===== config.mk =====
export PLATFORM = ihp-sg13g2
export DESIGN_NAME = prefetch_buffer
export DESIGN_NICKNAME = d
export VERILOG_FILES = /design/src/rtl/prefetch_buffer_pkg.sv /design/src/rtl/prefetch_buffer_fifo_sync.sv /design/src/rtl/prefetch_buffer.sv
export SDC_FILE = /design/constraint.sdc
export NUM_CORES = 1
export LEC_CHECK = 0
export ABC_CLOCK_PERIOD_IN_PS = 3200
export BUFFER_PORTS_ARGS = -buffer_cell sg13g2_buf_1
export CAP_MARGIN = 10
export CORE_ASPECT_RATIO = 0.8
export CORE_MARGIN = 35
export CORE_UTILIZATION = 30
export CTS_CLUSTER_SIZE = 6
export DETAILED_ROUTE_END_ITERATION = 10
export MAX_ROUTING_LAYER = Metal4
export PLACE_DENSITY = 0.45
export SETUP_SLACK_MARGIN = 0.15
export SKIP_CTS_REPAIR_TIMING = 1
export SYNTH_ARGS = -nofsm -noshare
export SYNTH_HDL_FRONTEND = slang
export SYNTH_SLANG_ARGS = --single-unit

===== constraint.sdc =====
create_clock -name clk -period 3.2 [get_ports clk]
set_input_delay 0.8 -clock clk [delete_from_list [all_inputs] [get_ports clk]]
set_output_delay 0.8 -clock clk [all_outputs]
set_load 0.01 [all_outputs]

===== src/rtl/prefetch_buffer_pkg.sv =====
// Shared types and constants for the instruction prefetch front end.
package prefetch_buffer_pkg;

  localparam logic [31:0] EXC_INSTR_MISALIGNED   = 32'd0;
  localparam logic [31:0] EXC_INSTR_ACCESS_FAULT = 32'd1;
  localparam logic [1:0]  AXI_RESP_OKAY          = 2'b00;

  typedef struct packed {
    logic [31:0] pc;
    logic [31:0] ir;
    logic        exc_pend;
    logic [31:0] exc_cause;
  } fetch_entry_t;

endpackage


===== src/rtl/prefetch_buffer_fifo_sync.sv =====
// Synchronous FIFO with flush and a registered head output (zero when empty).
module fifo_sync #(
  parameter int unsigned WIDTH = 32,
  parameter int unsigned DEPTH = 4
) (
  input  logic                       clk,
  input  logic                       reset,
  input  logic                       flush,
  input  logic                       push,
  input  logic [WIDTH-1:0]           push_data,
  input  logic                       pop,
  output logic [WIDTH-1:0]           head,
  output logic                       not_empty,
  output logic [$clog2(DEPTH+1)-1:0] count
);

  localparam int unsigned AW = $clog2(DEPTH);
  localparam int unsigned CW = $clog2(DEPTH+1);
  localparam logic [CW-1:0] FULL = CW'(DEPTH);

  logic [WIDTH-1:0] mem [DEPTH];
  logic [AW-1:0]    wr_ptr, rd_ptr, rd_next;
  logic             push_en, pop_en;

  assign not_empty = (count != '0);
  assign pop_en    = pop && not_empty;
  assign push_en   = push && ((count != FULL) || pop_en);
  assign rd_next   = rd_ptr + 1'b1;

  always_ff @(posedge clk) begin
    if (push_en) mem[wr_ptr] <= push_data;
  end

  always_ff @(posedge clk) begin
    if (reset || flush) begin
      wr_ptr <= '0;
      rd_ptr <= '0;
      count  <= '0;
      head   <= '0;
    end else begin
      if (push_en) wr_ptr <= wr_ptr + 1'b1;
      if (pop_en)  rd_ptr <= rd_next;
      count <= count + CW'(push_en) - CW'(pop_en);
      // Head register tracks mem[rd_ptr]; a push into an emptying FIFO bypasses memory.
      if (pop_en) begin
        if (count > CW'(1))  head <= mem[rd_next];
        else if (push_en)    head <= push_data;
        else                 head <= '0;
      end else if (push_en && count == '0) begin
        head <= push_data;
      end
    end
  end

endmodule


===== src/rtl/prefetch_buffer.sv =====
// Instruction fetch front end: up to DEPTH AXI4-Lite reads in flight, buffered
// to ID over valid/ready, with redirect flush and stale-response discard.
module prefetch_buffer
  import prefetch_buffer_pkg::*;
#(
  parameter int unsigned DEPTH      = 4,
  parameter logic [31:0] RESET_ADDR = 32'h00000000,
  parameter logic [2:0]  ARPROT     = 3'b110
) (
  input  logic        clk,
  input  logic        reset,
  input  logic        jump_taken,
  input  logic [31:0] jump_addr,
  output logic [31:0] imem_axi_araddr,
  output logic [2:0]  imem_axi_arprot,
  output logic        imem_axi_arvalid,
  input  logic        imem_axi_arready,
  input  logic [31:0] imem_axi_rdata,
  input  logic [1:0]  imem_axi_rresp,
  input  logic        imem_axi_rvalid,
  output logic        imem_axi_rready,
  output logic        valid_out,
  input  logic        ready_in,
  output logic [31:0] PC_IF,
  output logic [31:0] IR_IF,
  output logic        exc_pend_IF,
  output logic [31:0] exc_cause_IF
);

  localparam int unsigned CW = $clog2(DEPTH+1);
  localparam int unsigned OW = CW + 1;

  logic          arvalid_q;
  logic [31:0]   araddr_q, fetch_pc, fetch_pc_next, mis_pc;
  logic [CW-1:0] discard, discard_next, outstanding, fifo_count;
  logic          stale, halted, mis_pend;
  logic          pcq_nempty;
  logic [31:0]   pcq_head;
  logic          ar_hs, r_hs, drop_r, push_r, push_mis, fifo_push, fifo_pop, issue_ok;
  logic [OW-1:0] occ_next;
  fetch_entry_t  push_entry, head_entry;

  assign imem_axi_rready  = !reset;
  assign imem_axi_arprot  = ARPROT;
  assign imem_axi_arvalid = arvalid_q;
  assign imem_axi_araddr  = araddr_q;

  assign ar_hs     = arvalid_q && imem_axi_arready;
  assign r_hs      = imem_axi_rvalid && imem_axi_rready && pcq_nempty;
  assign drop_r    = r_hs && (jump_taken || discard != '0);
  assign push_r    = r_hs && !drop_r;
  assign push_mis  = mis_pend && discard == '0 && !stale && !jump_taken;
  assign fifo_push = push_r || push_mis;
  assign fifo_pop  = valid_out && ready_in && !jump_taken;

  always_comb begin
    push_entry.pc        = pcq_head;
    push_entry.ir        = imem_axi_rdata;
    push_entry.exc_pend  = (imem_axi_rresp != AXI_RESP_OKAY);
    push_entry.exc_cause = (imem_axi_rresp != AXI_RESP_OKAY) ? EXC_INSTR_ACCESS_FAULT : '0;
    if (!push_r) begin
      push_entry.pc        = mis_pc;
      push_entry.ir        = '0;
      push_entry.exc_pend  = 1'b1;
      push_entry.exc_cause = EXC_INSTR_MISALIGNED;
    end
  end

  // Occupancy seen by next cycle: in-flight reads plus buffered entries.
  assign occ_next = OW'(outstanding) + OW'(fifo_count) + OW'(ar_hs) - OW'(fifo_pop) - OW'(drop_r);
  assign issue_ok = !halted && !jump_taken && !stale && (occ_next < OW'(DEPTH));

  always_comb begin
    fetch_pc_next = fetch_pc;
    if (jump_taken)         fetch_pc_next = jump_addr;
    else if (ar_hs && !stale) fetch_pc_next = fetch_pc + 32'd4;
  end

  always_comb begin
    discard_next = discard;
    if (jump_taken) begin
      discard_next = outstanding + CW'(ar_hs) - CW'(r_hs);
    end else begin
      discard_next = discard - CW'(r_hs && discard != '0) + CW'(stale && ar_hs);
    end
  end

  always_ff @(posedge clk) begin
    if (reset) begin
      arvalid_q <= 1'b0;
      araddr_q  <= RESET_ADDR;
      fetch_pc  <= RESET_ADDR;
      discard   <= '0;
      stale     <= 1'b0;
      halted    <= 1'b0;
      mis_pend  <= 1'b0;
      mis_pc    <= '0;
    end else begin
      fetch_pc <= fetch_pc_next;
      discard  <= discard_next;
      // A presented AR stays untouched until accepted, even across a redirect.
      if (!(arvalid_q && !imem_axi_arready)) begin
        arvalid_q <= issue_ok;
        if (issue_ok) araddr_q <= fetch_pc_next;
      end
      if (jump_taken) begin
        stale    <= arvalid_q && !imem_axi_arready;
        halted   <= |jump_addr[1:0];
        mis_pend <= |jump_addr[1:0];
        mis_pc   <= jump_addr;
      end else begin
        if (stale && ar_hs) stale <= 1'b0;
        if (push_mis)       mis_pend <= 1'b0;
      end
    end
  end

  fifo_sync #(.WIDTH(32), .DEPTH(DEPTH)) pc_queue (
    .clk       (clk),
    .reset     (reset),
    .flush     (1'b0),
    .push      (ar_hs),
    .push_data (araddr_q),
    .pop       (r_hs),
    .head      (pcq_head),
    .not_empty (pcq_nempty),
    .count     (outstanding)
  );

  fifo_sync #(.WIDTH($bits(fetch_entry_t)), .DEPTH(DEPTH)) entry_fifo (
    .clk       (clk),
    .reset     (reset),
    .flush     (jump_taken),
    .push      (fifo_push),
    .push_data (push_entry),
    .pop       (fifo_pop),
    .head      (head_entry),
    .not_empty (valid_out),
    .count     (fifo_count)
  );

  assign PC_IF        = head_entry.pc;
  assign IR_IF        = head_entry.ir;
  assign exc_pend_IF  = head_entry.exc_pend;
  assign exc_cause_IF = head_entry.exc_cause;

endmodule


==> results of run 1 <==
-- how the worst max path moves through the flow --
stage,from,to,slack [ps],depth (start not counted)
2_1_floorplan,jump_taken,imem_axi_araddr[30],970,13
3_3_place_gp,imem_axi_arready,imem_axi_araddr[8],470,12
4_1_cts,reset,entry_fifo.head[82],880,10
5_1_grt,jump_taken,imem_axi_araddr[8],650,11
6_report,jump_taken,imem_axi_araddr[31],860,11
3_5_place_dp,reset,entry_fifo.head[82],450,10
-- worst min-delay path, stage by stage (launching register included) --
cell and delay, ps:
dfrbpq_1 170, nand2_1 30, o21ai_1 40
-- flip-flops by register name, indices dropped and copies added (netlist names), 2 cells and up --
register,count
entry_fifo.count,3
entry_fifo.rd_ptr,2
entry_fifo.mem,264
pc_queue.rd_ptr,2
fetch_pc,32
imem_axi_araddr,32
entry_fifo.head,66
pc_queue.count,3
entry_fifo.wr_ptr,2
discard,3
pc_queue.wr_ptr,2
mis_pc,32
pc_queue.mem,128
pc_queue.head,32
-- synthesized netlist by cell type, types with 5 or more instances --
cell / instances
and2_1: 63
nand3_1: 17
nor2b_1: 100
nor3_1: 46
o21ai_1: 366
nand2b_1: 6
buf_8: 8
mux2_1: 161
inv_1: 15
nor3_2: 6
xor2_1: 11
nor2_1: 178
dfrbpq_1: 607
and3_1: 5
buf_2: 66
mux4_1: 98
nor4_1: 6
buf_4: 29
xnor2_1: 29
a21oi_1: 152
a221oi_1: 5
a22oi_1: 34
nand4_1: 9
buf_1: 192
nand2_1: 465
-- metal layers --
layer,routed length (um),vias to the layer above,GRT usage [%]
Metal5,0,-,-
Metal4,354,0,0
Metal3,55400,47,11.1
Metal2,56400,8774,13.3
Metal1,-,11040,-
-- power breakdown --
part | switching (W) | internal [W]
Sequential | 0.000144 | 0.0107
Clock | 0.00266 | 0.00584
Combinational | 0.000429 | 0.000279
Total | 0.00323 | 0.0168
-- logic make-up (layout without fill, tap and decap cells) --
kind of cell	Yosys count	count (layout)	synth area share, %
flip-flops	607	607	56.8
AO/OA/AOI/OAI	561	561	9.92
multiplexers	259	259	12.7
other	2	641	0.0277
AND/OR/NAND/NOR	919	919	14.0
buffers and inverters	314	620	5.40
XOR/XNOR	40	40	1.11
-- stage by stage --
stage	power, W	cell area [um^2]	setup slack [ps]	cells
after floorplan	0.0114	57000	968	3341
after global placement	0.0117	57900	466	3516
after detailed placement	0.0117	57900	451	3516
after CTS	0.0202	63800	882	3647
after global routing	0.0206	63800	655	3647
final	0.0201	63800	861	3647
-- area by class of cell --
type | count | area, um^2 | share of cell area, %
inverters | 16 | 88.9 | 0.139
clock inverters | 2 | 16.3 | 0.0256
repair buffers | 473 | 3640 | 5.71
multi-input cells | 1779 | 19800 | 31.0
clock buffers | 129 | 5850 | 9.18
flip-flops and latches | 607 | 29700 | 46.6
tie cells | 641 | 4650 | 7.30
-- cells in the final DEF (no fill, tap or decap), types with 100 or more instances in the layout --
cell,n
dfrbpq_1,607
mux2_1,161
buf_1,438
buf_16,129
tiehi,609
nor2_1,178
nor2b_1,100
nand2_1,465
a21oi_1,152
o21ai_1,366
==> impl_metrics.toml, run 1 <==
[timing]
fin_crit_sh_pct = 73.1
drv_fanout = 1
finClkSkew_ps = 16.1
fin_crit_ps = 2340
worst_hold_slack_ps = 279
rsz0062_at_grt = "no"
setup_viol = 0
relSlewSlack_pct = 74.5
worst_pin_slew_ps = 640
hold_viol = 0
slew_viol_final = 0
max_freq_ghz = 0.428
setup_tns_ps = 0

[setup_path]
critical_path.top_delay_family = "simple AND/OR/NAND/NOR gates"
reg2reg_slack_ps = 1170
worstReg2RegStart = "pc_queue.count[1]"
end_kind = "flop"
arrival_ps = 2570
r2r_cells = 9
critPathLaunchType = "primary input"
path_buf_inv = 3
slowest_stage = "buf_1"
worstReg2RegEnd = "entry_fifo.head[70]"
required_ps = 3430
cpPeakStageDelay_ps = 250
crit_type = "in -> reg"
crit_chain = "buf_1 -> nor2b_1 -> nand2_1 -> nor4_1 -> a221oi_1 -> a221oi_1 -> o21ai_1 -> a22oi_1 -> buf_8 -> buf_1 -> mux2_1"
cp_max_fo = 8

[clock_tree]
cts-root-buf = "buf_16"
clock-sinks = 607
cts_buffer_depth = 3
cts_buffers = 119
htreeDepth = 4
insertion_delay_ps = 360
clk_pin_slew_ps = 20
tritoncts = "done"

[routing]
drc_errors = 0
ant_nets = 0
avgViaCountPerCell = 5.45
drtPass1Iterations = 5
wl_um = 112000
wl_per_cell_um = 30.8
dr.first_iter.drc_count = 614
vias = 19861

[logic_synthesis]
synth.largest_area_cell = "dfrbpq_1"
seq_area_frac_synth_pct = 56.8
synth_top_area_share_pct = 56.8
synth_ff_type = "dfrbpq_1"
netlist_instances = 2702
syn-cell-area_um2 = 52400
yosys-top-cells-area = "dfrbpq_1, mux4_1, nand2_1"
syn_area_per_cell_um2 = 19.4
yosysWarnings = 1
synthDistinctLibCells = 40
ys_seq_elements = 607

[die]
die-area_um2 = 238000
n_tap_cell = 0
die_y_um = 444
ios = 207
initial_core_util_pct = 30.3
die_w_um = 537
rows = 98
core_area_um2 = 173000

[pwr]
p_leak_nw = 7150
ir_drop_uv = 11600
power_density_nw_per_um2 = 315

[worst_hold_path]
holdPathStages = 2
worstHoldPathType = "reg -> reg"
hp-start = "entry_fifo.mem[3][64]"
min_to = "entry_fifo.mem[3][64]"

[global_routing]
globalRouteOverflowTotal = 0
grt_max_degree = 17
grt_pass1_wl_um = 166000
first_global_vias = 22027
grt_usage_pct = 8.35
antenna_found_initial = 1

[finish]
nets = 3709
nFillCells = 10803
drive_above_1_share_pct = 4.96
syn_to_final_growth_pct = 21.8
diodes = 0
post-route-util_pct = 36.9

[placed_design]
gp_congestion = 0.601
port_buffers = 172
place_hpwl_um = 87500

[outcome]
failed_checks = "fanout limit"
status = "complete, but fails checks"

[run]
cap_viol_max_count = 0
Power figures use the tool's default switching activity.
==> run 2: changes to the inputs <==
Settings changed: ABC_CLOCK_PERIOD_IN_PS 3200 to 2400.
Clock period 3.2 ns to 2.4 ns, I/O delays scaled along.
==> run 2 against run 1 <==
  * The run still ends with fanout limit unresolved
  * Sequential share of layout area down 0.98 points
  * Via count rose by 3.1%
  * Total power grew 33%
  * Core utilization increased by 0.79 points
  * Largest cell class unchanged
==> impl_metrics.toml, run 2 (same netlist as run 1, synthesis figures left out) <==
[clock_tree]
cts_buffers = 119
clk_pin_slew_ps = 20
cts-root-buf = "buf_16"
insertion_delay_ps = 360
htreeDepth = 4
cts_buffer_depth = 3
clock-sinks = 607
tritoncts = "done"

[finish]
drive_above_1_share_pct = 6.80
reg_top3 = "entry_fifo.mem: 264 flops, pc_queue.mem: 128 flops, entry_fifo.head: 66 flops"
fin_area_um2 = 65100
final_common_cell = "tiehi"
nets = 3824
syn_to_final_growth_pct = 24.4
finalNonFillerCells = 3764
layout_common_cells = "tiehi, dfrbpq_1, buf_1, nand2_1, o21ai_1"
largest_reg_flops = 264
regMostFlops = "entry_fifo.mem"
post-route-util_pct = 37.7
nFillCells = 10761

[die]
initial_core_util_pct = 30.3
die_w_um = 537
n_tap_cell = 0
ios = 207
rows = 98
die-area_um2 = 238000
core_area_um2 = 173000
die_y_um = 444

[pwr]
ir_drop_uv = 8850
power_density_nw_per_um2 = 411
p_int_w = 0.0225
p_clk_share_pct = 42.2
p_leak_nw = 7080
combinationalPowerShare_pct = 3.7
switching_share_pct = 16.0
seqPwrFrac_pct = 54.1
switching_power_w = 0.00429

[setup_path]
cp_max_fo = 8
crit_type = "in -> out"
worstReg2RegEnd = "imem_axi_araddr[5]"
r2r_cells = 9
arrival_ps = 1420
critPathLaunchType = "primary input"
end_kind = "output pin"
reg2reg_slack_ps = 620
worstReg2RegStart = "imem_axi_arvalid"
required_ps = 1800

[timing]
setup_viol = 0
final.setup.worst_slack_ps = 382
rsz0062_at_grt = "no"
hold_viol = 0
setup_tns_ps = 0
worst_pin_slew_ps = 376
slew_viol_final = 0
finClkSkew_ps = 11.7
max_freq_ghz = 0.495
drv_fanout = 1
fin_crit_sh_pct = 84.1
relSlewSlack_pct = 85.0
fin_crit_ps = 2020

[placed_design]
place_ws_ps = 68.9
dp.cells = 3631
port_buffers = 172
place_hpwl_um = 88200
place_area_um2 = 59300
gp_congestion = 0.599

[run]
cap_viol_max_count = 0

[global_routing]
globalRouteOverflowTotal = 0
grt_usage_pct = 8.33
first_global_vias = 22550
grt_pass1_wl_um = 166000
antenna_found_initial = 2
grt_max_degree = 17

[routing]
vias = 20473
dr.first_iter.drc_count = 646
ant_nets = 0
wl_metal3_um = 54700
drtPass1Iterations = 4
wl_per_cell_um = 29.8
wl_um = 112000
wl_metal2_um = 57100
drc_errors = 0
avgViaCountPerCell = 5.44
metal4RoutedLength_um = 440

[outcome]
status = "complete, but fails checks"
failed_checks = "fanout limit"

[worst_hold_path]
holdPathStages = 2
worstHoldPathType = "reg -> reg"
min_to = "entry_fifo.mem[3][49]"
hp-start = "entry_fifo.mem[3][49]"
==> run 2: how the worst max path moves through the flow <==
stage,slack [ps],to,cells after the start,startpoint
finish,380,imem_axi_rready,5,reset
CTS,300,imem_axi_rready,5,reset
detailed placement,70,entry_fifo.mem[0][52],9,jump_taken
global route,210,imem_axi_rready,5,reset
floorplan,370,imem_axi_araddr[30],13,jump_taken
global placement,40,entry_fifo.mem[0][59],10,reset
==> run 2: stage by stage <==
stage	total power [W]	hold WS, ps
after floorplan	0.0152	262
after global placement	0.0156	272
after detailed placement	0.0156	276
after CTS	0.0269	282
after global routing	0.0275	289
final	0.0268	278
==> run 2: metal layers <==
layer | track usage [%] | part of all wire (%)
Metal5 | - | 0
Metal4 | 0 | 0.39
Metal3 | 11.0 | 49
Metal2 | 13.4 | 51
==> run 2: layout make-up <==
type                            instances  area, um^2  area share, %
Multi-Input combinational cell       1779       19800           30.4
Tie cell                              641        4650           7.14
Timing Repair Buffer                  588        5010           7.69
Clock buffer                          129        5850           8.98
Inverter                               16        88.9          0.136
Clock inverter                          2        16.3         0.0251
Sequential cell                       607       29700           45.7
Antenna cell                            2        10.9         0.0167
==> run 2: power by group through the flow <==
stage	Combinational [W]	Sequential [W]	Clock, W
finish	0.000989	0.0145	0.0113
global route	0.00114	0.0145	0.0118
CTS	0.00100	0.0145	0.0115
detailed placement	0.000995	0.0146	0
global placement	0.000994	0.0146	0
floorplan	0.000744	0.0145	0
==> run 2: worst max-delay path, stage by stage <==
cell   delay, ps
buf_1         90
buf_1        100
buf_1        210
inv_1        260
buf_1        160
==> run 3: changes to the inputs <==
Settings changed: ABC_CLOCK_PERIOD_IN_PS 2400 to 1850, PLACE_DENSITY 0.45 to 0.47.
Clock period 2.4 ns to 1.85 ns, I/O delays scaled along.
==> run 3 against run 2 <==
  * Critical endpoint is now imem_axi_araddr[18]
  * Core utilization up 1.5 points
  * Design area up 4.0%
  * Die area unchanged
  * Combinational power up 45%
  * Clock skew down 3.6 ps
  * Global-route usage up 0.23 points
  * Register-to-register slack worse by 460 ps
  * Final cell count up 2.8%
  * The flow still finishes with violations (fanout limit)
==> impl_metrics.toml, run 3 (same netlist as run 1, synthesis figures left out) <==
[routing]
drtPass1Iterations = 4
ant_nets = 0
wl_um = 116000
wl_per_cell_um = 29.9
dr.first_iter.drc_count = 665
avgViaCountPerCell = 5.43
drc_errors = 0
vias = 21021

[pwr]
switching_share_pct = 16.1
p_clk_share_pct = 42.0
ir_drop_uv = 21800
p_leak_nw = 6990
combinationalPowerShare_pct = 4.1
switching_power_w = 0.00560
p_int_w = 0.0293
seqPwrFrac_pct = 53.9
power_density_nw_per_um2 = 515

[finish]
regMostFlops = "entry_fifo.mem"
drive_above_1_share_pct = 11.1
layout_common_cells = "tiehi, dfrbpq_1, nand2_1, buf_1, o21ai_1"
finalNonFillerCells = 3868
reg_top3 = "entry_fifo.mem: 264 flops, pc_queue.mem: 128 flops, entry_fifo.head: 66 flops"
nets = 3930
diodes = 0
largest_reg_flops = 264
syn_to_final_growth_pct = 29.4
fin_area_um2 = 67800
post-route-util_pct = 39.2
final_common_cell = "tiehi"

[die]
die_w_um = 537
initial_core_util_pct = 30.3
die_y_um = 444
die-area_um2 = 238000
core_area_um2 = 173000
rows = 98
n_tap_cell = 0
ios = 207

[clock_tree]
cts_buffers = 119
tritoncts = "done"
cts_buffer_depth = 3
htreeDepth = 4
clock-sinks = 607
insertion_delay_ps = 350
cts-root-buf = "buf_16"
clk_pin_slew_ps = 20

[timing]
worst_pin_slew_ps = 357
drv_fanout = 1
max_freq_ghz = 0.579
finClkSkew_ps = 8.17
fin_crit_ps = 1730
final.setup.worst_slack_ps = 122
setup_viol = 0
fin_crit_sh_pct = 93.4
slew_viol_final = 0
rsz0062_at_grt = "yes"
relSlewSlack_pct = 85.7
hold_viol = 0

[setup_path]
critPathLaunchType = "primary input"
arrival_ps = 1960
required_ps = 2080
crit_type = "in -> reg"
end_kind = "flop"
cpPeakStageDelay_ps = 170
cp_max_fo = 8
slowest_stage = "nand2b_1"
crit_chain = "buf_1 -> buf_1 -> nand2b_1 -> o21ai_1 -> a21oi_2 -> and3_1 -> a221oi_1 -> o21ai_1 -> a22oi_1 -> buf_8 -> buf_2 -> mux2_1"

[placed_design]
place_area_um2 = 61700
dp.cells = 3729
place_ws_ps = -272
place_hpwl_um = 90300
port_buffers = 172
gp_congestion = 0.598

[global_routing]
first_global_vias = 23064
antenna_found_initial = 0
grt_max_degree = 17
grt_usage_pct = 8.57
grt_pass1_wl_um = 171000
globalRouteOverflowTotal = 0

[outcome]
failed_checks = "fanout limit"
status = "complete, but fails checks"

[worst_hold_path]
worstHoldPathType = "reg -> reg"

[run]
cap_viol_max_count = 0
run 3: changes by cell type in the layout (fill, tap and decap cells not counted), sizes merged:
cell	delta
buf	+106
antennanp	-2
run 3: final timing paths:
path	cells after the start	slack (ps)	endpoint	from
max	12	120	imem_axi_araddr[18]	jump_taken
min	2	280	entry_fifo.mem[3][35]	entry_fifo.mem[3][35]
max reg2reg	10	160	imem_axi_araddr[18]	discard[2]
min reg2reg	2	280	entry_fifo.mem[3][35]	entry_fifo.mem[3][35]
run 3: area by class of cell:
class	instances	area, um^2
inverter	16	88.9
fill	10582	105000
timing repair buffer	694	7580
sequential	607	29700
clock inverter	2	16.3
tie	641	4650
clock buffer	129	5850
multi-input combinational	1779	19800
run 3: metal layers:
metal | vias up | wire length [um] | GRT usage (%)
Metal5 | - | 0 | -
Metal4 | 0 | 452 | 0
Metal3 | 94 | 56200 | 11.3
Metal2 | 9439 | 59100 | 13.8
Metal1 | 11488 | - | -
run 3: power by group through the flow:
stage	clock network, W	registers, W	logic, W
finish	0.0147	0.0188	0.00143
global route	0.0154	0.0188	0.00161
CTS	0.0149	0.0188	0.00141
detailed placement	0	0.0189	0.00140
global placement	0	0.0189	0.00140
floorplan	0	0.0188	0.000974
run 3: critical path: cells and delay by family:
kind	cells	cell delay [ps]
AO/OA/AOI/OAI	5	630
buffers and inverters	4	440
AND/OR/NAND/NOR	2	270
multiplexers	1	160
run 3: stage by stage:
stage | hold slack, ps | power, W | TNS [ps]
2_1_floorplan | 262 | 0.0198 | -207
3_3_place_gp | 270 | 0.0203 | -67680
3_5_place_dp | 275 | 0.0203 | -71600
4_1_cts | 254 | 0.0351 | 0
5_1_grt | 258 | 0.0358 | -72.8
6_report | 279 | 0.0349 | 0
